This run uses the IHP SG13G2 PDK with a modified .lib file. The gates' delay, capacitance and power values were changed, so the results differ from those of the original IHP SG13G2. The other PDK files (.lef, .gds, wire RC) are unchanged.

[config.mk]
export PLATFORM = ihp-sg13g2
export DESIGN_NAME = seg_scan_driver
export DESIGN_NICKNAME = d
export VERILOG_FILES = /design/src/rtl/seg_pkg.sv /design/src/rtl/seg7_hex_decode.sv /design/src/rtl/seg_scan_driver.sv
export SDC_FILE = /design/constraint.sdc
export NUM_CORES = 1
export LEC_CHECK = 0
export BUFFER_PORTS_ARGS = -buffer_cell sg13g2_buf_2
export CORE_UTILIZATION = 40
export CTS_BUF_LIST = sg13g2_buf_16
export CTS_CLUSTER_SIZE = 5
export DETAILED_ROUTE_END_ITERATION = 12
export GPL_TIMING_DRIVEN = 0
export LIB_FILES = /design/modified/sg13g2_stdcell_typ_1p20V_25C.lib
export MAX_ROUTING_LAYER = Metal4
export PLACE_DENSITY = 0.62
export SLEW_MARGIN = 20
export SYNTH_ARGS = -nofsm -noshare
export SYNTH_HDL_FRONTEND = slang
export SYNTH_HIERARCHICAL = 1
export SYNTH_SLANG_ARGS = --single-unit
[constraint.sdc]
create_clock -name clk -period 1.69 [get_ports clk]
set_clock_uncertainty 0.05 [all_clocks]
set_input_delay 0.0845 -clock clk [delete_from_list [all_inputs] [get_ports clk]]
set_output_delay 0.0845 -clock clk [all_outputs]
set_load 0.02 [all_outputs]
[src/rtl/seg_pkg.sv]
// seg_pkg: shared definitions for seven-segment display blocks.
//   scan_state_t : scan FSM states, visited SHOW0 -> BLANK0 -> SHOW1 -> BLANK1.
//   SEG_BLANK    : active-low cathode pattern with every segment off.
//   HEX_SEG      : hex digit to active-low segment table, bit6=a ... bit0=g.
//   hex_to_seg   : table lookup helper.
package seg_pkg;

  typedef enum logic [1:0] {
    SHOW0  = 2'd0,
    BLANK0 = 2'd1,
    SHOW1  = 2'd2,
    BLANK1 = 2'd3
  } scan_state_t;

  localparam logic [6:0] SEG_BLANK = 7'b1111111;

  // Active-low: a 0 lights the segment. Order is {a,b,c,d,e,f,g}.
  localparam logic [6:0] HEX_SEG [16] = '{
    7'b0000001,  // 0
    7'b1001111,  // 1
    7'b0010010,  // 2
    7'b0000110,  // 3
    7'b1001100,  // 4
    7'b0100100,  // 5
    7'b0100000,  // 6
    7'b0001111,  // 7
    7'b0000000,  // 8
    7'b0000100,  // 9
    7'b0001000,  // A
    7'b1100000,  // b
    7'b0110001,  // C
    7'b1000010,  // d
    7'b0110000,  // E
    7'b0111000   // F
  };

  function automatic logic [6:0] hex_to_seg(input logic [3:0] value);
    return HEX_SEG[value];
  endfunction

endpackage

[src/rtl/seg7_hex_decode.sv]
// seg7_hex_decode: combinational hex to seven-segment decoder.
//   value : 4-bit hex digit in.
//   seg   : 7-bit active-low segments out, bit6=a ... bit0=g.
module seg7_hex_decode
  import seg_pkg::*;
(
  input  logic [3:0] value,
  output logic [6:0] seg
);

  assign seg = hex_to_seg(value);

endmodule

[src/rtl/seg_scan_driver.sv]
// seg_scan_driver: time-multiplexed driver for a two-digit common-anode
// seven-segment display.
//   clk, rst     : system clock, synchronous active-high reset.
//   digit0_val   : hex value for the right digit.
//   digit1_val   : hex value for the left digit.
//   digit_en     : bit0 enables the right digit, bit1 the left digit.
//   a0, a1       : right/left anode, active-low, registered.
//   cathode      : segments {a..g}, active-low, registered.
//   frame_tick   : one-cycle pulse when a full two-digit scan completes.
//   dbg_state    : current scan FSM state (seg_pkg::scan_state_t encoding).
//   dbg_count    : current slot counter value.
//
// Each digit owns a slot of REFRESH_DIV cycles: SHOW for
// REFRESH_DIV-BLANK_CYCLES cycles, then BLANK for BLANK_CYCLES cycles.
// The outputs are registered from the FSM position, so they trail
// dbg_state/dbg_count by one cycle; anode and cathode always update on the
// same edge.
module seg_scan_driver
  import seg_pkg::*;
#(
  parameter int REFRESH_DIV  = 100000,
  parameter int BLANK_CYCLES = 1000,
  localparam int CW = (REFRESH_DIV > 1) ? $clog2(REFRESH_DIV) : 1
) (
  input  logic          clk,
  input  logic          rst,
  input  logic [3:0]    digit0_val,
  input  logic [3:0]    digit1_val,
  input  logic [1:0]    digit_en,
  output logic          a0,
  output logic          a1,
  output logic [6:0]    cathode,
  output logic          frame_tick,
  output logic [1:0]    dbg_state,
  output logic [CW-1:0] dbg_count
);

  localparam logic [CW-1:0] CNT_LAST  = CW'(REFRESH_DIV - 1);
  localparam logic [CW-1:0] SHOW_LAST = CW'(REFRESH_DIV - BLANK_CYCLES - 1);

  scan_state_t   state;
  logic [CW-1:0] cnt;
  logic [3:0]    val_q;
  logic          en_q;

  logic          entry;
  logic [3:0]    cur_val;
  logic          cur_en;
  logic [6:0]    dec_seg;

  // The first cycle of a SHOW state is the slot entry: the digit inputs are
  // captured there and used straight away, so the lit digit never shows the
  // previous slot's value.
  assign entry = ((state == SHOW0) || (state == SHOW1)) && (cnt == '0);

  always_comb begin
    cur_val = val_q;
    cur_en  = en_q;
    if (entry) begin
      if (state == SHOW0) begin
        cur_val = digit0_val;
        cur_en  = digit_en[0];
      end else begin
        cur_val = digit1_val;
        cur_en  = digit_en[1];
      end
    end
  end

  seg7_hex_decode u_decode (
    .value (cur_val),
    .seg   (dec_seg)
  );

  always_ff @(posedge clk) begin
    if (rst) begin
      state      <= SHOW0;
      cnt        <= '0;
      val_q      <= '0;
      en_q       <= 1'b0;
      a0         <= 1'b1;
      a1         <= 1'b1;
      cathode    <= SEG_BLANK;
      frame_tick <= 1'b0;
    end else begin
      frame_tick <= 1'b0;

      if (entry) begin
        val_q <= cur_val;
        en_q  <= cur_en;
      end

      // Slot counter is a plain clock enable for the FSM; it wraps with no
      // idle cycle so the scan period is exactly 2*REFRESH_DIV.
      if (cnt == CNT_LAST) cnt <= '0;
      else                 cnt <= cnt + CW'(1);

      case (state)
        SHOW0:  if (cnt == SHOW_LAST) state <= BLANK0;
        BLANK0: if (cnt == CNT_LAST)  state <= SHOW1;
        SHOW1:  if (cnt == SHOW_LAST) state <= BLANK1;
        BLANK1: if (cnt == CNT_LAST) begin
          state      <= SHOW0;
          frame_tick <= 1'b1;
        end
      endcase

      // Default everything dark; at most one SHOW branch can light an anode,
      // so both anodes can never be low together.
      a0      <= 1'b1;
      a1      <= 1'b1;
      cathode <= SEG_BLANK;
      if ((state == SHOW0) && cur_en) begin
        a0      <= 1'b0;
        cathode <= dec_seg;
      end
      if ((state == SHOW1) && cur_en) begin
        a1      <= 1'b0;
        cathode <= dec_seg;
      end
    end
  end

  assign dbg_state = state;
  assign dbg_count = cnt;

endmodule
[ihp-sg13g2_excerpts/config.mk]
# Some lines of ihp-sg13g2/config.mk
# The design's config.mk overrides what is set with ?=.
export DONT_USE_CELLS += \
sg13g2_lgcp_1 \
sg13g2_sighold \
sg13g2_slgcp_1 \
sg13g2_dfrbp_2
export IO_PLACER_V ?= Metal2
export IO_PLACER_H ?= Metal3
export MIN_ROUTING_LAYER    ?= Metal2
export MAX_ROUTING_LAYER    ?= Metal5
[ihp-sg13g2_excerpts/tech.lef]
# Some lines of ihp-sg13g2/lef/sg13g2_tech.lef
LAYER Metal2
  TYPE ROUTING ;
  DIRECTION VERTICAL ;
  PITCH 0.48 ;
  WIDTH 0.20 ;
END Metal2
LAYER Metal3
  TYPE ROUTING ;
  DIRECTION HORIZONTAL ;
  PITCH 0.42 ;
  WIDTH 0.20 ;
END Metal3
LAYER Metal4
  TYPE ROUTING ;
  DIRECTION VERTICAL ;
  PITCH 0.48 ;
  WIDTH 0.20 ;
END Metal4
LAYER Metal5
  TYPE ROUTING ;
  DIRECTION HORIZONTAL ;
  PITCH 0.42 ;
  WIDTH 0.20 ;
END Metal5
# Some lines of ihp-sg13g2/lef/sg13g2_stdcell.lef
SITE CoreSite
  CLASS CORE ;
  SIZE 0.48 BY 3.78 ;
END CoreSite
[ihp-sg13g2_excerpts/setRC.tcl]
# Some lines of ihp-sg13g2/setRC.tcl
# kohm/um and pF/um, for estimates until the routed wires are extracted.
set_layer_rc -layer Metal2 -resistance 2.53519E-03 -capacitance 1.69121E-04
set_layer_rc -layer Metal3 -resistance 1.54329E-03 -capacitance 1.82832E-04
set_layer_rc -layer Metal4 -resistance 6.31424E-04 -capacitance 1.66454E-04
set_layer_rc -layer Metal5 -resistance 6.84051E-04 -capacitance 8.57431E-05
set_wire_rc -signal -resistance 2.07259E-03 -capacitance 1.73072E-04
set_wire_rc -clock -resistance 2.48603E-03 -capacitance 1.44812E-04
[ihp-sg13g2_excerpts/modified/cells.lib]
/* Modified .lib (not the original IHP SG13G2 values) */
/* An excerpt, not the whole library; the values are the modified ones that the flow read. It holds,
   for a selection of cell families, the type with the most instances after synthesis of run 1. Some
   cells of the worst setup path after layout of run 1 are included. Some of that path's arcs have
   their delay table, with only the index points near the path's slews and loads. Of an arc's
   conditions, only those that set its delay on the path are kept. Further tables are examples, with
   their first few index points only. Everything else is left out. */
/* /design/modified/sg13g2_stdcell_typ_1p20V_25C.lib (modified) */
library (sg13g2_stdcell_typ_1p20V_25C) {
  delay_model : table_lookup;
  capacitive_load_unit (1,pf);
  leakage_power_unit : "1pW";
  time_unit : "1ns";
  voltage_unit : "1V";
  nom_voltage : 1.2;
  power_lut_template (POWER_7x7ds1) {
    variable_1 : input_transition_time;
    variable_2 : total_output_net_capacitance;
  }
  lu_table_template (TIMING_DELAY_7x7ds1) {
    variable_1 : input_net_transition;
    variable_2 : total_output_net_capacitance;
  }
  power_lut_template (passive_POWER_7x1ds1) {
    variable_1 : input_transition_time;
  }
  cell (sg13g2_a21oi_1) {
    area : 9.072;
    cell_leakage_power : 90.4368;
    pin (Y) {
      direction : "output";
      function : "!((A1*A2)+B1)";
      max_capacitance : 0.3;
    }
    pin (A1) {
      direction : "input";
      capacitance : 0.00370712;
    }
    pin (A2) {
      direction : "input";
      capacitance : 0.00375087;
    }
    pin (B1) {
      direction : "input";
      capacitance : 0.0035403;
    }
  }
  cell (sg13g2_a22oi_1) {
    area : 10.8486;
    pin (Y) {
      direction : "output";
      function : "!((A1*A2)+(B1*B2))";
      max_capacitance : 0.3;
      timing () {
        related_pin : "B2";
        timing_sense : negative_unate;
        timing_type : combinational;
        when : "(A1 * !A2)";
        cell_rise (TIMING_DELAY_7x7ds1) {
          index_1 ("0.0186, 0.0966");
          index_2 ("0.001, 0.0234");
          values ( \
            "0.0532757, 0.197608", \
            "0.0836229, 0.236152" \
          );
        }
      }
    }
    pin (A1) {
      direction : "input";
      capacitance : 0.00381744;
    }
    pin (A2) {
      direction : "input";
      capacitance : 0.0038077;
    }
    pin (B1) {
      direction : "input";
      capacitance : 0.00373658;
    }
    pin (B2) {
      direction : "input";
      capacitance : 0.00370893;
    }
  }
  cell (sg13g2_and2_1) {
    area : 9.072;
    pin (X) {
      direction : "output";
      function : "(A*B)";
      max_capacitance : 0.3;
      timing () {
        related_pin : "A";
        timing_sense : positive_unate;
        timing_type : combinational;
        cell_fall (TIMING_DELAY_7x7ds1) {
          index_1 ("0.0186, 0.0966");
          index_2 ("0.001, 0.0234");
          values ( \
            "0.069348, 0.138127", \
            "0.110623, 0.181116" \
          );
        }
      }
    }
    pin (A) {
      direction : "input";
      capacitance : 0.00216118;
    }
    pin (B) {
      direction : "input";
      capacitance : 0.0021557;
    }
  }
  cell (sg13g2_and3_1) {
    area : 12.7008;
    cell_leakage_power : 126.129;
    pin (X) {
      direction : "output";
      function : "(A*B*C)";
      max_capacitance : 0.3;
    }
    pin (A) {
      direction : "input";
      capacitance : 0.00215536;
    }
    pin (B) {
      direction : "input";
      capacitance : 0.00213725;
    }
    pin (C) {
      direction : "input";
      capacitance : 0.00214411;
    }
  }
  cell (sg13g2_buf_2) {
    area : 9.072;
    pin (X) {
      direction : "output";
      function : "A";
      max_capacitance : 0.6;
      timing () {
        related_pin : "A";
        timing_sense : positive_unate;
        timing_type : combinational;
        cell_fall (TIMING_DELAY_7x7ds1) {
          index_1 ("0.0186, 0.0966");
          index_2 ("0.001, 0.0468");
          values ( \
            "0.0641001, 0.128696", \
            "0.102195, 0.168156" \
          );
        }
      }
    }
    pin (A) {
      direction : "input";
      capacitance : 0.00272403;
    }
  }
  cell (sg13g2_buf_4) {
    area : 14.5152;
    cell_leakage_power : 182.171;
    pin (X) {
      direction : "output";
      function : "A";
      max_capacitance : 1.2;
    }
    pin (A) {
      direction : "input";
      capacitance : 0.00385024;
    }
  }
  cell (sg13g2_dfrbpq_1) {
    area : 48.9888;
    cell_leakage_power : 398.202;
    pin (Q) {
      direction : "output";
      function : "IQ";
      max_capacitance : 0.3;
    }
    pin (CLK) {
      direction : "input";
      capacitance : 0.00340671;
      internal_power () {
        rise_power (passive_POWER_7x1ds1) {
          index_1 ("0.0186, 0.0966, 0.174");
          values ( \
            "0.0079537, 0.00767556, 0.00769457" \
          );
        }
      }
    }
    pin (D) {
      direction : "input";
      capacitance : 0.00174613;
    }
    pin (RESET_B) {
      direction : "input";
      capacitance : 0.00625659;
    }
    ff (IQ,IQN) {
      clear : "RESET_B'";
      clocked_on : "CLK";
      next_state : "D";
    }
  }
  cell (sg13g2_dfrbpq_2) {
    area : 50.8032;
    pin (Q) {
      direction : "output";
      function : "IQ";
      max_capacitance : 0.6;
      timing () {
        related_pin : "CLK";
        timing_sense : non_unate;
        timing_type : rising_edge;
        cell_fall (TIMING_DELAY_7x7ds1) {
          index_1 ("0.0186, 0.0966, 0.174");
          index_2 ("0.001, 0.0468");
          values ( \
            "0.158456, 0.217711", \
            "0.194154, 0.25334", \
            "0.218204, 0.277385" \
          );
        }
      }
    }
    pin (CLK) {
      direction : "input";
      capacitance : 0.00341824;
    }
    pin (D) {
      direction : "input";
      capacitance : 0.00175063;
    }
    pin (RESET_B) {
      direction : "input";
      capacitance : 0.00631079;
    }
    ff (IQ,IQN) {
      clear : "RESET_B'";
      clocked_on : "CLK";
      next_state : "D";
    }
  }
  cell (sg13g2_inv_1) {
    area : 5.4432;
    cell_leakage_power : 46.6224;
    pin (Y) {
      direction : "output";
      function : "!(A)";
      max_capacitance : 0.3;
      timing () {
        related_pin : "A";
        timing_sense : negative_unate;
        timing_type : combinational;
        cell_rise (TIMING_DELAY_7x7ds1) {
          index_1 ("0.0186, 0.0966");
          index_2 ("0.001, 0.0234, 0.039");
          values ( \
            "0.0197421, 0.081501, 0.123012", \
            "0.0382401, 0.122284, 0.165448" \
          );
        }
      }
    }
    pin (A) {
      direction : "input";
      capacitance : 0.00344094;
    }
  }
  cell (sg13g2_mux2_1) {
    area : 18.144;
    cell_leakage_power : 199.535;
    pin (X) {
      direction : "output";
      function : "(!S*A0)+(S*A1)";
      max_capacitance : 0.3;
      timing () {
        related_pin : "A0";
        timing_sense : positive_unate;
        timing_type : combinational;
        cell_rise (TIMING_DELAY_7x7ds1) {
          index_1 ("0.0186, 0.0966, 0.174");
          index_2 ("0.001, 0.0234, 0.039");
          values ( \
            "0.099536, 0.188509, 0.244435", \
            "0.144279, 0.233672, 0.289719", \
            "0.174726, 0.265244, 0.321472" \
          );
        }
      }
    }
    pin (A0) {
      direction : "input";
      capacitance : 0.00239127;
    }
    pin (A1) {
      direction : "input";
      capacitance : 0.00248076;
    }
    pin (S) {
      direction : "input";
      capacitance : 0.00434327;
    }
  }
  cell (sg13g2_nand3_1) {
    area : 9.072;
    cell_leakage_power : 54.9264;
    pin (Y) {
      direction : "output";
      function : "!(A*B*C)";
      max_capacitance : 0.3;
      timing () {
        related_pin : "C";
        timing_sense : negative_unate;
        timing_type : combinational;
        cell_fall (TIMING_DELAY_7x7ds1) {
          index_1 ("0.0186, 0.0966, 0.174, 0.3294");
          index_2 ("0.001, 0.0234");
          values ( \
            "0.077154, 0.259893", \
            "0.111905, 0.30208", \
            "0.13485, 0.337747", \
            "0.166386, 0.398829" \
          );
        }
      }
    }
    pin (A) {
      direction : "input";
      capacitance : 0.00316775;
    }
    pin (B) {
      direction : "input";
      capacitance : 0.00331044;
    }
    pin (C) {
      direction : "input";
      capacitance : 0.00327709;
    }
  }
  cell (sg13g2_nor3_1) {
    area : 9.072;
    cell_leakage_power : 48.4929;
    pin (Y) {
      direction : "output";
      function : "!(A+B+C)";
      max_capacitance : 0.3;
      internal_power () {
        related_pin : "C";
        rise_power (POWER_7x7ds1) {
          index_1 ("0.0186, 0.0966, 0.174");
          index_2 ("0.001, 0.0234, 0.039");
          values ( \
            "0.00166918, 0.00185279, 0.00184918", \
            "0.00159333, 0.00173225, 0.00174072", \
            "0.0016595, 0.00170091, 0.00170971" \
          );
        }
      }
    }
    pin (A) {
      direction : "input";
      capacitance : 0.00261955;
    }
    pin (B) {
      direction : "input";
      capacitance : 0.00262937;
    }
    pin (C) {
      direction : "input";
      capacitance : 0.00252192;
    }
  }
  cell (sg13g2_nor4_2) {
    area : 21.7728;
    pin (Y) {
      direction : "output";
      function : "!(A+B+C+D)";
      max_capacitance : 0.6;
      timing () {
        related_pin : "A";
        timing_sense : negative_unate;
        timing_type : combinational;
        cell_rise (TIMING_DELAY_7x7ds1) {
          index_1 ("0.0186, 0.0966");
          index_2 ("0.001, 0.0468");
          values ( \
            "0.0856271, 0.297308", \
            "0.105228, 0.317332" \
          );
        }
      }
    }
    pin (A) {
      direction : "input";
      capacitance : 0.00501023;
    }
    pin (B) {
      direction : "input";
      capacitance : 0.00497393;
    }
    pin (C) {
      direction : "input";
      capacitance : 0.00493469;
    }
    pin (D) {
      direction : "input";
      capacitance : 0.00481455;
    }
  }
  cell (sg13g2_o21ai_1) {
    area : 9.072;
    cell_leakage_power : 73.4512;
    pin (Y) {
      direction : "output";
      function : "!((A1+A2)*B1)";
      max_capacitance : 0.3;
      timing () {
        related_pin : "B1";
        timing_sense : negative_unate;
        timing_type : combinational;
        when : "(!A1 * A2)";
        cell_fall (TIMING_DELAY_7x7ds1) {
          index_1 ("0.0966, 0.174");
          index_2 ("0.001, 0.0234, 0.039");
          values ( \
            "0.0692802, 0.222622, 0.310684", \
            "0.0841813, 0.268188, 0.362224" \
          );
        }
      }
    }
    pin (A1) {
      direction : "input";
      capacitance : 0.00289953;
    }
    pin (A2) {
      direction : "input";
      capacitance : 0.00287292;
    }
    pin (B1) {
      direction : "input";
      capacitance : 0.00276028;
    }
  }
  cell (sg13g2_or4_1) {
    area : 14.5152;
    cell_leakage_power : 114.18;
    pin (X) {
      direction : "output";
      function : "(A+B+C+D)";
      max_capacitance : 0.3;
      timing () {
        related_pin : "A";
        timing_sense : positive_unate;
        timing_type : combinational;
        cell_rise (TIMING_DELAY_7x7ds1) {
          index_1 ("0.0186, 0.0966, 0.174");
          index_2 ("0.001, 0.0234");
          values ( \
            "0.056742, 0.11524", \
            "0.0929292, 0.151299", \
            "0.117935, 0.177342" \
          );
        }
      }
    }
    pin (A) {
      direction : "input";
      capacitance : 0.00289839;
    }
    pin (B) {
      direction : "input";
      capacitance : 0.00279681;
    }
    pin (C) {
      direction : "input";
      capacitance : 0.00276012;
    }
    pin (D) {
      direction : "input";
      capacitance : 0.00266816;
    }
  }
  cell (sg13g2_tiehi) {
    area : 7.2576;
    cell_leakage_power : 27.8717;
    pin (L_HI) {
      direction : "output";
      function : "1";
    }
  }
  cell (sg13g2_xnor2_1) {
    area : 14.5152;
    cell_leakage_power : 107.122;
    pin (Y) {
      direction : "output";
      function : "!(A^B)";
      max_capacitance : 0.3;
      timing () {
        related_pin : "A";
        timing_sense : non_unate;
        timing_type : combinational;
        cell_rise (TIMING_DELAY_7x7ds1) {
          index_1 ("0.0186, 0.0966");
          index_2 ("0.001, 0.0234, 0.039");
          values ( \
            "0.0543961, 0.186415, 0.276347", \
            "0.0819378, 0.218583, 0.308879" \
          );
        }
      }
      internal_power () {
        related_pin : "B";
        rise_power (POWER_7x7ds1) {
          index_1 ("0.0186, 0.0966");
          index_2 ("0.001, 0.0234, 0.039");
          values ( \
            "0.00405688, 0.00404002, 0.00394798", \
            "0.00388491, 0.00396531, 0.00394577" \
          );
        }
      }
    }
    pin (A) {
      direction : "input";
      capacitance : 0.00652128;
    }
    pin (B) {
      direction : "input";
      capacitance : 0.00590244;
    }
  }
}
Results with the modified .lib:
## Cells and area after synthesis of run 1, for the excerpt's cell types

Cells by type:

| cell type | number | area of all instances (um^2) |
|---|---|---|
| dfrbpq_1 | 34 | 1665.6 |
| nor3_1 | 20 | 181.4 |
| nand3_1 | 15 | 136.1 |
| xnor2_1 | 12 | 174.2 |
| o21ai_1 | 12 | 108.9 |
| a21oi_1 | 9 | 81.6 |
| inv_1 | 9 | 49.0 |
| mux2_1 | 4 | 72.6 |
| buf_4 | 4 | 58.1 |
| or4_1 | 2 | 29.0 |
| and3_1 | 2 | 25.4 |
| a22oi_1 | 2 | 21.7 |
| and2_1 | 2 | 18.1 |
| buf_2 | 2 | 18.1 |
| nor4_2 | 1 | 21.8 |
| tiehi | 1 | 7.3 |
| types not in the excerpt (19) | 80 | 885.4 |
| total | 211 | 3554.3 |

## Cell delays on the worst setup path of the routed design of run 1

Loads are pin plus wire capacitance. Wire resistance can move a delay away from a plain table lookup.

- Path type: register to register
- Launch clock arrival: 0.1726 ns

Arcs:

| cell type | timing arc | edges | wire delay to the input (ns) | input slew (ns) | load capacitance (pF) | cell delay (ns) | output arrival (ns) |
|---|---|---|---|---|---|---|---|
| dfrbpq_2 | CLK -> Q | rise -> fall | 0.0000 | 0.0232 | 0.0210 | 0.1863 | 0.3590 |
| nor4_2 | A -> Y | fall -> rise | 0.0003 | 0.0426 | 0.0137 | 0.1502 | 0.5095 |
| nand3_1 | C -> Y | rise -> fall | 0.0002 | 0.1324 | 0.0037 | 0.1460 | 0.6557 |
| buf_2 | A -> X | fall -> fall | 0.0000 | 0.0936 | 0.0288 | 0.1404 | 0.7961 |
| nor3_2 | C -> Y | fall -> rise | 0.0004 | 0.0601 | 0.0092 | 0.0742 | 0.8707 |
| nor2_2 | A -> Y | rise -> fall | 0.0001 | 0.0740 | 0.0104 | 0.0443 | 0.9151 |
| buf_8 | A -> X | fall -> fall | 0.0001 | 0.0281 | 0.0179 | 0.0772 | 0.9924 |
| buf_8 | A -> X | fall -> fall | 0.0002 | 0.0235 | 0.0433 | 0.0842 | 1.0768 |
| and2_1 | A -> X | fall -> fall | 0.0004 | 0.0322 | 0.0047 | 0.0878 | 1.1650 |
| a22oi_1 | B2 -> Y | fall -> rise | 0.0000 | 0.0312 | 0.0080 | 0.1035 | 1.2685 |
| o21ai_1 | B1 -> Y | rise -> fall | 0.0001 | 0.1133 | 0.0051 | 0.1015 | 1.3701 |
| nor3_1 | B -> Y | fall -> rise | 0.0000 | 0.0754 | 0.0054 | 0.0996 | 1.4698 |
| nand3_1 | C -> Y | rise -> fall | 0.0001 | 0.0838 | 0.0035 | 0.1276 | 1.5974 |

- Arrival time: 1.5975 ns
- Required time: 1.6744 ns
- Slack: 0.0769 ns

Results with the modified .lib:
==> reports/qor.yml, run 1 <==
ys_ff_latch: 34
grt_use_total: 0.0841
grt-busiest-layer: "Metal2"
clkTransAtPathRegs_ns: 0.02
fillerInstances: 457
critPathLaunchType: "register"
p_total_w: 0.00190
core_um2: 8490
synth_area_um2: 3550
cts_inserted_buffers: 9
drv_slew: 0
grt_max_degree: 9
relSlewSlack: 0.867
setup_violations: 0
vias: 1863
die_w_um: 129
fmax_mhz: 620
grt_setup_unrepaired: "true"
wl_per_cell_um: 20.6
die_y_um: 129
r2r_start: "dbg_state[0]"
pin_count: 41
final_core_util: 0.615
ir_drop_mv: 2.76
antenna_cells: 0
mostFrequentLayoutCells: "45 x buf_2, 43 x buf_1, 34 x tiehi"
cts_buffer_depth: 2
hp-start: "rst"
drv_cap: 0
use_metal2: 0.147
syn2layout_area_growth_pct: 46.9
avgSynthCellArea_um2: 16.8
grtUsagemetal4: 0
gr-total-overflow: 0
gp_congestion: 0.624
cts_tree: "done"
worst-path-buf-inv: 3
worstPathArrival_ns: 1.60
wl_metal2_um: 3820
metal4WireLength_um: 202
htreeDepth: 3
wirelength_um: 7160
nNetsFinal: 356
drc: 0
timing.final.hold_violations: 0
dr_wl_metal3_um: 3130
hold_class: "input port to register"
critPathMaxFanout: 8
p_leak_nw: 126
period_share: 0.954
path_delay_family: "simple AND/OR/NAND/NOR gates"
cts_root_buf: "buf_16"
status: "complete, no violations"
rows: 24
period_needed_ns: 1.61
io_buffer_count: 40
layout-drive-gt1-share: 0.336
drt_iter0_markers: 143
worstPathCellList: "nor4_2 -> nand3_1 -> buf_2 -> nor3_2 -> nor2_2 -> buf_8 -> buf_8 -> and2_1 -> a22oi_1 -> o21ai_1 -> nor3_1 -> nand3_1"
drv_fanout: 0
path_class: "register to register"
setup.worst_path.start: "dbg_state[0]"
hpwl_um: 5150
slowest_stage: "dfrbpq_2"
tns_ns: 0
grtUsagemetal3: 0.100
firstDrtPassIters: 4
r2r_slack_ns: 0.08
required_ns: 1.67
die-area_um2: 16700
grt_first_pass_wirelength_um: 10900
synth_cell_types: 35
clk_latency_ns: 0.17
yosysSeqAreaShare: 0.469
antenna_found_initial: 0
power.density_nw_per_um2: 364
initial_core_util: 0.419
nWellTaps: 0
cpPeakStageDelay_ns: 0.19
tightest_slew_ns: 0.333
cts_sinks: 34
syn_inst: 211
route.antenna.remaining_nets: 0
mostFrequentLayoutCell: "buf_2"
viasPerCell: 5.35
grt_pass1_vias: 1808
worstSetupEndpointType: "register"
ys_warn_count: 4
registers in the layout (all words and copies together), names as in the netlist:
signal	cells
en_q	1
dbg_count	17
val_q	4
frame_tick	1
dbg_state	2
a1	1
cathode	7
a0	1
synthesized netlist by cell type:
| cell | number | area, um^2 |
|---|---|---|
| a21o_1 | 1 | 12.7 |
| a21oi_1 | 9 | 81.6 |
| a21oi_2 | 1 | 14.5 |
| a22oi_1 | 2 | 21.7 |
| and2_1 | 2 | 18.1 |
| and2_2 | 1 | 10.9 |
| and3_1 | 2 | 25.4 |
| and4_1 | 1 | 14.5 |
| buf_1 | 3 | 21.8 |
| buf_16 | 1 | 45.4 |
| buf_2 | 2 | 18.1 |
| buf_4 | 4 | 58.1 |
| buf_8 | 3 | 70.8 |
| dfrbpq_1 | 34 | 1670 |
| inv_1 | 9 | 49.0 |
| mux2_1 | 4 | 72.6 |
| mux4_1 | 1 | 38.1 |
| nand2_1 | 11 | 79.8 |
| nand2b_1 | 3 | 27.2 |
| nand3_1 | 15 | 136 |
| nand4_1 | 9 | 98.0 |
| nor2_1 | 15 | 109 |
| nor2_2 | 10 | 109 |
| nor2b_1 | 4 | 36.3 |
| nor2b_2 | 2 | 25.4 |
| nor3_1 | 20 | 181 |
| nor4_1 | 8 | 87.1 |
| nor4_2 | 1 | 21.8 |
| o21ai_1 | 12 | 109 |
| or3_1 | 2 | 25.4 |
| or4_1 | 2 | 29.0 |
| or4_2 | 1 | 16.3 |
| tiehi | 1 | 7.26 |
| xnor2_1 | 12 | 174 |
| xor2_1 | 3 | 43.5 |
area by class of cell:
| class | instances | area (um^2) | share of cell area |
|---|---|---|---|
| multi-input combinational | 154 | 1720 | 0.330 |
| clock buffer | 9 | 408 | 0.0782 |
| clock inverter | 6 | 32.7 | 0.00625 |
| timing repair buffer | 89 | 829 | 0.159 |
| tie | 34 | 247 | 0.0473 |
| sequential | 34 | 1690 | 0.324 |
| buffer | 13 | 238 | 0.0455 |
| inverter | 9 | 50.8 | 0.00973 |
path summary, 6_finish.rpt:
check          endpoint  depth (start not counted)
min          cathode[5]                          3
max reg2reg  cathode[6]                         12
min reg2reg    val_q[0]                          2
max          cathode[6]                         12
what timing repair did:
| item | CTS | global route |
|---|---|---|
| gates resized for setup | 24 | 27 |
| setup endpoints to repair | 7 | 15 |
| pin swaps | 7 | 16 |
| setup buffers | 6 | 32 |
| hold buffers | 0 | 0 |
stage by stage:
stage	instance area [um^2]	setup WS [ns]	hold WS [ns]	std cells
5_1_grt	5220	-0.0465	0.115	348
3_3_place_gp	4160	-0.130	0.219	284
6_report	5220	0.0769	0.115	348
4_1_cts	4820	0.00455	0.0960	316
2_1_floorplan	3790	0.0669	0.154	244
3_5_place_dp	4240	-0.276	0.222	295
kinds of logic after synthesis:
| family | synth area share |
|---|---|
| compound gates | 0.0674 |
| xor+xnor | 0.0613 |
| buf+inv | 0.0740 |
| flops | 0.469 |
| mux | 0.0311 |
| other cells | 0.00204 |
| simple gates | 0.296 |
per-layer routing:
layer,part of all wire,vias up
Metal4,0.028,0
Metal1,-,1007
Metal2,0.53,805
Metal3,0.44,51
Metal5,0,-
power by group:
part	switching, W	internal (W)	total, W
Combinational	0.000203	0.000123	0.000326
Clock	0.000322	0.000426	0.000747
Sequential	0.0000121	0.000817	0.000829
worst register-to-register path, delay by kind of cell, from the launching register on:
family	cells	stage delay [ns]
flops	1	0.19
simple gates	7	0.73
compound gates	2	0.20
buf+inv	3	0.30
(Power assumes the default switching activity.)
==> run 2, diff against run 1 <==
--- a/config.mk
+++ b/config.mk
@@ -5,6 +5,7 @@
 export SDC_FILE = /design/constraint.sdc
 export NUM_CORES = 1
 export LEC_CHECK = 0
+export ABC_AREA = 1
 export BUFFER_PORTS_ARGS = -buffer_cell sg13g2_buf_2
 export CORE_UTILIZATION = 40
 export CTS_BUF_LIST = sg13g2_buf_16
Results with the modified .lib:
==> reports/qor.yml, run 2 <==
layout-drive-gt1-share: 0.271  # -0.0651
nNetsFinal: 340  # -4.5%
route.antenna.remaining_nets: 0  # unchanged
tightest_slew_ns: 0.189  # -0.144 ns
syn_inst: 238  # +13%
mostFrequentLayoutCell: "nor2_1"
htreeDepth: 3  # unchanged
ir_drop_mv: 3.80  # +37%
nWellTaps: 0  # unchanged
cts_buffer_depth: 2  # unchanged
yosys.area_share.simple: 0.374  # +0.0786
cts_inserted_buffers: 9  # unchanged
synth_area_um2: 3350  # -5.7%
worstSetupEndpointType: "register"
pin_count: 41  # unchanged
mostFrequentLayoutCells: "59 x nor2_1, 46 x inv_1, 39 x buf_2"
die-area_um2: 16000  # -4.2%
core_um2: 7930  # -6.6%
fmax_mhz: 687  # +11%
clk_latency_ns: 0.17  # about the same
setup_slack_ns: 0.235  # +0.158 ns
worstPathArrival_ns: 1.47  # -0.13 ns
grt_first_pass_wirelength_um: 9400  # -14%
gp_congestion: 0.598  # -4.1%
drv_slew: 0  # unchanged
grt_use_total: 0.0743  # -0.00979
synth_compound_area_frac: 0.0271  # -0.0403
drc: 0  # unchanged
timing.final.hold_violations: 0  # unchanged
largest_reg_flops: 17  # unchanged
dp_slack_ns: -0.0299  # +0.246 ns
power.density_nw_per_um2: 391  # +7.3%
viasPerCell: 4.73  # -12%
grt_setup_unrepaired: "false"
drv_cap: 0  # unchanged
p_leak_nw: 123  # -3.0%
antenna_found_initial: 0  # unchanged
status: "complete, no violations"
cts_sinks: 34  # unchanged
muxShareOfSynthArea: 0  # -0.0311
post_dp_cell_area_um2: 3970  # -6.2%
ys_top_cells_by_count: "63 x nor2_1, 40 x inv_1, 34 x dfrbpq_1, 27 x nor3_1, 13 x nor2_2"
rows: 23  # -4.2%
critPathLaunchType: "register"
die_w_um: 127  # -2.1%
grt_max_degree: 9  # unchanged
stdcell_area_um2: 4450  # -15%
synth-xor-area-share: 0  # -0.0613
initial_core_util: 0.423  # +0.00406
cts_tree: "done"
hold_class: "input port to register"
ys_ff_latch: 34  # unchanged
required_ns: 1.70  # +0.03 ns
ys_warn_count: 4  # unchanged
period_share: 0.861  # -0.0938
synth_comb_area_leader: "simple AND/OR/NAND/NOR gates"
die_y_um: 127  # -2.1%
drv_fanout: 0  # unchanged
io_buffer_count: 39  # -2.5%
setup_violations: 0  # unchanged
vias: 1572  # -16%
hold_buffers: 0  # unchanged
clkTransAtPathRegs_ns: 0.02  # about the same
synth_cell_types: 20  # -43%
yosysSeqAreaShare: 0.497  # +0.0284
path_class: "register to register"
wirelength_um: 5730  # -20%
synth_top_area_cell: "dfrbpq_1"
cts_root_buf: "buf_16"
relSlewSlack: 0.925  # +0.0573
synth.top_cell.area_share: 0.497  # +0.0284
drt_iter0_markers: 48  # -66%
synthTopCellsByArea: "dfrbpq_1 50%, nor2_1 14%, nor3_1 7.3%"
antenna_cells: 0  # unchanged
ys.flop_type: "dfrbpq_1"
firstDrtPassIters: 4  # unchanged
gr-total-overflow: 0  # unchanged
grt_pass1_vias: 1680  # -7.1%
hpwl_um: 4650  # -9.7%
syn2layout_area_growth_pct: 32.9
synth.most_common_cell: "nor2_1"
avgSynthCellArea_um2: 14.1  # -16%
wl_per_cell_um: 17.3  # -16%
critPathMaxFanout: 6  # -2
period_needed_ns: 1.45  # -0.158 ns
[run 2: what timing repair did]
item	4_1_cts	5_1_grt
resized for setup	1	4
setup endpoints to repair	5	7
gates cloned	0	0
pin swaps	0	0
setup buffers	0	3
[run 2: worst paths after layout]
path | slack (ns) | from | to | cells past startpoint
setup / recovery | 0.24 | dbg_count[4] | cathode[3] | 15
hold / removal | 0.03 | rst | dbg_state[0] | 2
setup reg to reg | 0.24 | dbg_count[4] | cathode[3] | 15
hold reg to reg | 0.22 | dbg_count[0] | dbg_count[0] | 1
[run 2: worst max-delay path, cell delays in order, from the launching register on]
cell,delay [ns]
dfrbpq_1,0.20
nor4_1,0.12
nand3_1,0.14
nor2_1,0.08
nand2_2,0.14
inv_1,0.10
nor2_1,0.05
nor2_2,0.13
inv_4,0.05
nor2_2,0.03
nor2_1,0.04
nor3_2,0.09
nor2_2,0.05
inv_2,0.02
nor2_1,0.02
inv_1,0.03
[run 2: kinds of logic after synthesis]
kind of cell | after synthesis
buffers and inverters | 55
AO/OA/AOI/OAI | 10
AND/OR/NAND/NOR | 138
other | 1
flip-flops | 34
[run 2: metrics by stage]
stage	cells	total power, W	hold WS, ns	util	TNS [ns]
3_3_place_gp	310	0.000997	0.213	0.497	-0.117
6_report	332	0.00174	0.0264	0.562	0
3_5_place_dp	314	0.00100	0.201	0.501	-0.125
5_1_grt	332	0.00183	0.0398	0.562	0
4_1_cts	329	0.00176	0.0208	0.557	0
2_1_floorplan	271	0.000954	0.205	-	0
[run 2: report_power, final]
part	total, W	switching, W	internal, W
registers	0.000807	0.00000706	0.000800
logic	0.000193	0.000144	0.0000486
clock network	0.000741	0.000315	0.000426
[run 2: layout make-up]
cell class | instances | area [um^2]
Tie cell | 34 | 247
Fill cell | 468 | 3470
Inverter | 53 | 319
Clock buffer | 9 | 408
Buffer | 2 | 14.5
Multi-Input combinational cell | 148 | 1360
Sequential cell | 34 | 1670
Timing Repair Buffer | 46 | 405
Clock inverter | 6 | 32.7
[run 2: per-layer routing]
| metal | routed length [um] | part of all wire | global-route usage |
|---|---|---|---|
| Metal2 | 2990 | 0.52 | 0.128 |
| Metal4 | 16 | 0.0028 | 0 |
| Metal3 | 2720 | 0.48 | 0.0900 |
| Metal5 | 0 | 0 | - |
==> run 3, diff against run 2 <==
==> constraint.sdc (replaced) <==
create_clock -name clk -period 1.2 [get_ports clk]
set_clock_uncertainty 0.05 [all_clocks]
set_input_delay 0.06 -clock clk [delete_from_list [all_inputs] [get_ports clk]]
set_output_delay 0.06 -clock clk [all_outputs]
set_load 0.02 [all_outputs]
Results with the modified .lib:
==> reports/qor.yml, run 3 (synthesis results as in run 2) <==
syn2layout_area_growth_pct: 50.9
p_leak_nw: 108  # -12%
cts_sinks: 34  # unchanged
nNetsFinal: 388  # +14%
fmax_mhz: 690  # +0.44%
core_um2: 7930  # unchanged
power.density_nw_per_um2: 495  # +27%
critPathMaxFanout: 5  # -1
grt_first_pass_wirelength_um: 11000  # +17%
gr-total-overflow: 0  # unchanged
grt-busiest-layer: "Metal2"
die-area_um2: 16000  # unchanged
antenna_cells: 0  # unchanged
grtUsagemetal3: 0.0929  # +0.00292
route.antenna.remaining_nets: 0  # unchanged
use_metal2: 0.167  # +0.0395
cts_buffer_depth: 2  # unchanged
mostFrequentLayoutCells: "52 x nor2_1, 50 x buf_1, 40 x buf_2"
firstDrtPassIters: 4  # unchanged
cts_inserted_buffers: 9  # unchanged
cts_root_buf: "buf_16"
crit_end: "cathode[6]"
grtUsagemetal4: 0  # unchanged
clk_latency_ns: 0.17  # about the same
grt_pass1_vias: 1872  # +11%
cts_tree: "done"
gp_congestion: 0.599  # about the same
tns_ns: -3.51  # -3.51 ns
r2r_slack_ns: -0.25  # -0.48 ns
violations: "setup timing"
tightest_slew_ns: 0.187  # -0.00213 ns
multi_input_area_um2: 1470  # +7.6%
htreeDepth: 3  # unchanged
clkTransAtPathRegs_ns: 0.02  # about the same
worstPathArrival_ns: 1.46  # about the same
hold_class: "input port to register"
required_ns: 1.21  # -0.49 ns
viasPerCell: 4.74  # +0.11%
path_class: "register to register"
drv_slew: 0  # unchanged
largest_reg_flops: 17  # unchanged
fillerInstances: 453  # -3.2%
setup.worst_path.start: "dbg_count[3]"
io_buffer_count: 39  # unchanged
timing.final.hold_violations: 0  # unchanged
grt_max_degree: 9  # unchanged
whs_path_depth: 4  # +2
initial_core_util: 0.423  # unchanged
r2r_end: "cathode[6]"
post_dp_cell_area_um2: 4020  # +1.3%
grt_setup_unrepaired: "true"
wirelength_um: 6990  # +22%
hpwl_um: 4650  # about the same
worstSetupEndpointType: "register"
r2r_cells: 17  # +2
seq_area_um2: 1690  # +1.2%
layout-drive-gt1-share: 0.354  # +0.0832
grt_use_total: 0.0874  # +0.0130
drt_iter0_markers: 118  # +150%
ir_drop_mv: 4.50  # +18%
setup_violations: 21  # +21
vias: 1806  # +15%
stdcell_area_um2: 5060  # +14%
die_w_um: 127  # unchanged
drv_cap: 0  # unchanged
wl_per_cell_um: 18.3  # +6.4%
antenna_found_initial: 0  # unchanged
setup_slack_ns: -0.248  # -0.484 ns
p_total_w: 0.00250  # +44%
rows: 23  # unchanged
r2r_start: "dbg_count[3]"
pin_count: 41  # unchanged
status: "finished with violations"
nWellTaps: 0  # unchanged
die_y_um: 127  # unchanged
mostFrequentLayoutCell: "nor2_1"
period_share: 1.21  # +0.346
placedCellCount: 314  # unchanged
period_needed_ns: 1.45  # -0.00638 ns
drc: 0  # unchanged
critPathLaunchType: "register"
drv_fanout: 0  # unchanged
relSlewSlack: 0.925  # about the same
layout.cells.non_filler: 381  # +15%
[run 3: cell count changes in the layout (fill, tap and decap cells not counted), moves of 8 or more]
cell / delta
buf_1: +41
dfrbpq_1: -11
dfrbpq_2: +11
inv_1: -8
inv_2: +8
[run 3: worst min path at each step]
stage	endpoint	from	slack, ns
6_report	val_q[2]	digit0_val[2]	0.12
5_1_grt	val_q[2]	digit0_val[2]	0.14
4_1_cts	val_q[0]	digit0_val[0]	0.12
3_5_place_dp	dbg_state[0]	rst	0.16
3_3_place_gp	dbg_count[0]	dbg_count[0]	0.19
2_1_floorplan	a0	a0	0.19
[run 3: what timing repair did]
| action | in CTS | in global routing |
|---|---|---|
| hold endpoints to repair | 1 | 0 |
| hold buffers | 1 | 0 |
| resized for setup | 30 | 10 |
| setup buffers | 55 | 6 |
| pin swaps | 20 | 12 |
| setup endpoints to repair | 19 | 30 |
[run 3: area by class of cell]
cell class | count | area share
timing repair buffer | 94 | 0.166
inverter | 53 | 0.0671
tie | 34 | 0.0488
clock buffer | 9 | 0.0807
sequential | 34 | 0.333
clock inverter | 7 | 0.00753
buffer | 2 | 0.00610
multi-input combinational | 148 | 0.290
[run 3: critical path, cell delays in order, from the launching register on]
cell and delay, ns:
dfrbpq_2 0.18, nor4_2 0.12, nand3_1 0.16, nor2_1 0.10
nand2_2 0.15, buf_2 0.13, nor2b_2 0.05, nor2_2 0.06
inv_4 0.03, nor2_2 0.03, inv_1 0.04, nor2_2 0.03
nor2_2 0.04, inv_2 0.03, nor2_2 0.04, inv_2 0.02
nor2_1 0.04, inv_1 0.03
[run 3: per-layer routing]
| layer | vias to the layer above | wire [um] |
|---|---|---|
| Metal1 | 1019 | - |
| Metal2 | 749 | 3900 |
| Metal3 | 38 | 2910 |
| Metal4 | 0 | 179 |
| Metal5 | - | 0 |
[run 3: power by group]
| group | total, W | switching [W] | internal (W) |
|---|---|---|---|
| clock | 0.00105 | 0.000449 | 0.000602 |
| sequential | 0.00114 | 0.00000986 | 0.00113 |
| combinational | 0.000314 | 0.000227 | 0.0000872 |
[run 3: through the flow]
step / hold slack (ns) / util / setup WS (ns)
6_report: 0.122 / 0.638 / -0.248
5_1_grt: 0.142 / 0.638 / -0.387
4_1_cts: 0.116 / 0.630 / -0.154
3_5_place_dp: 0.160 / 0.508 / -0.248
3_3_place_gp: 0.193 / 0.504 / -0.243
2_1_floorplan: 0.192 / - / -0.0683
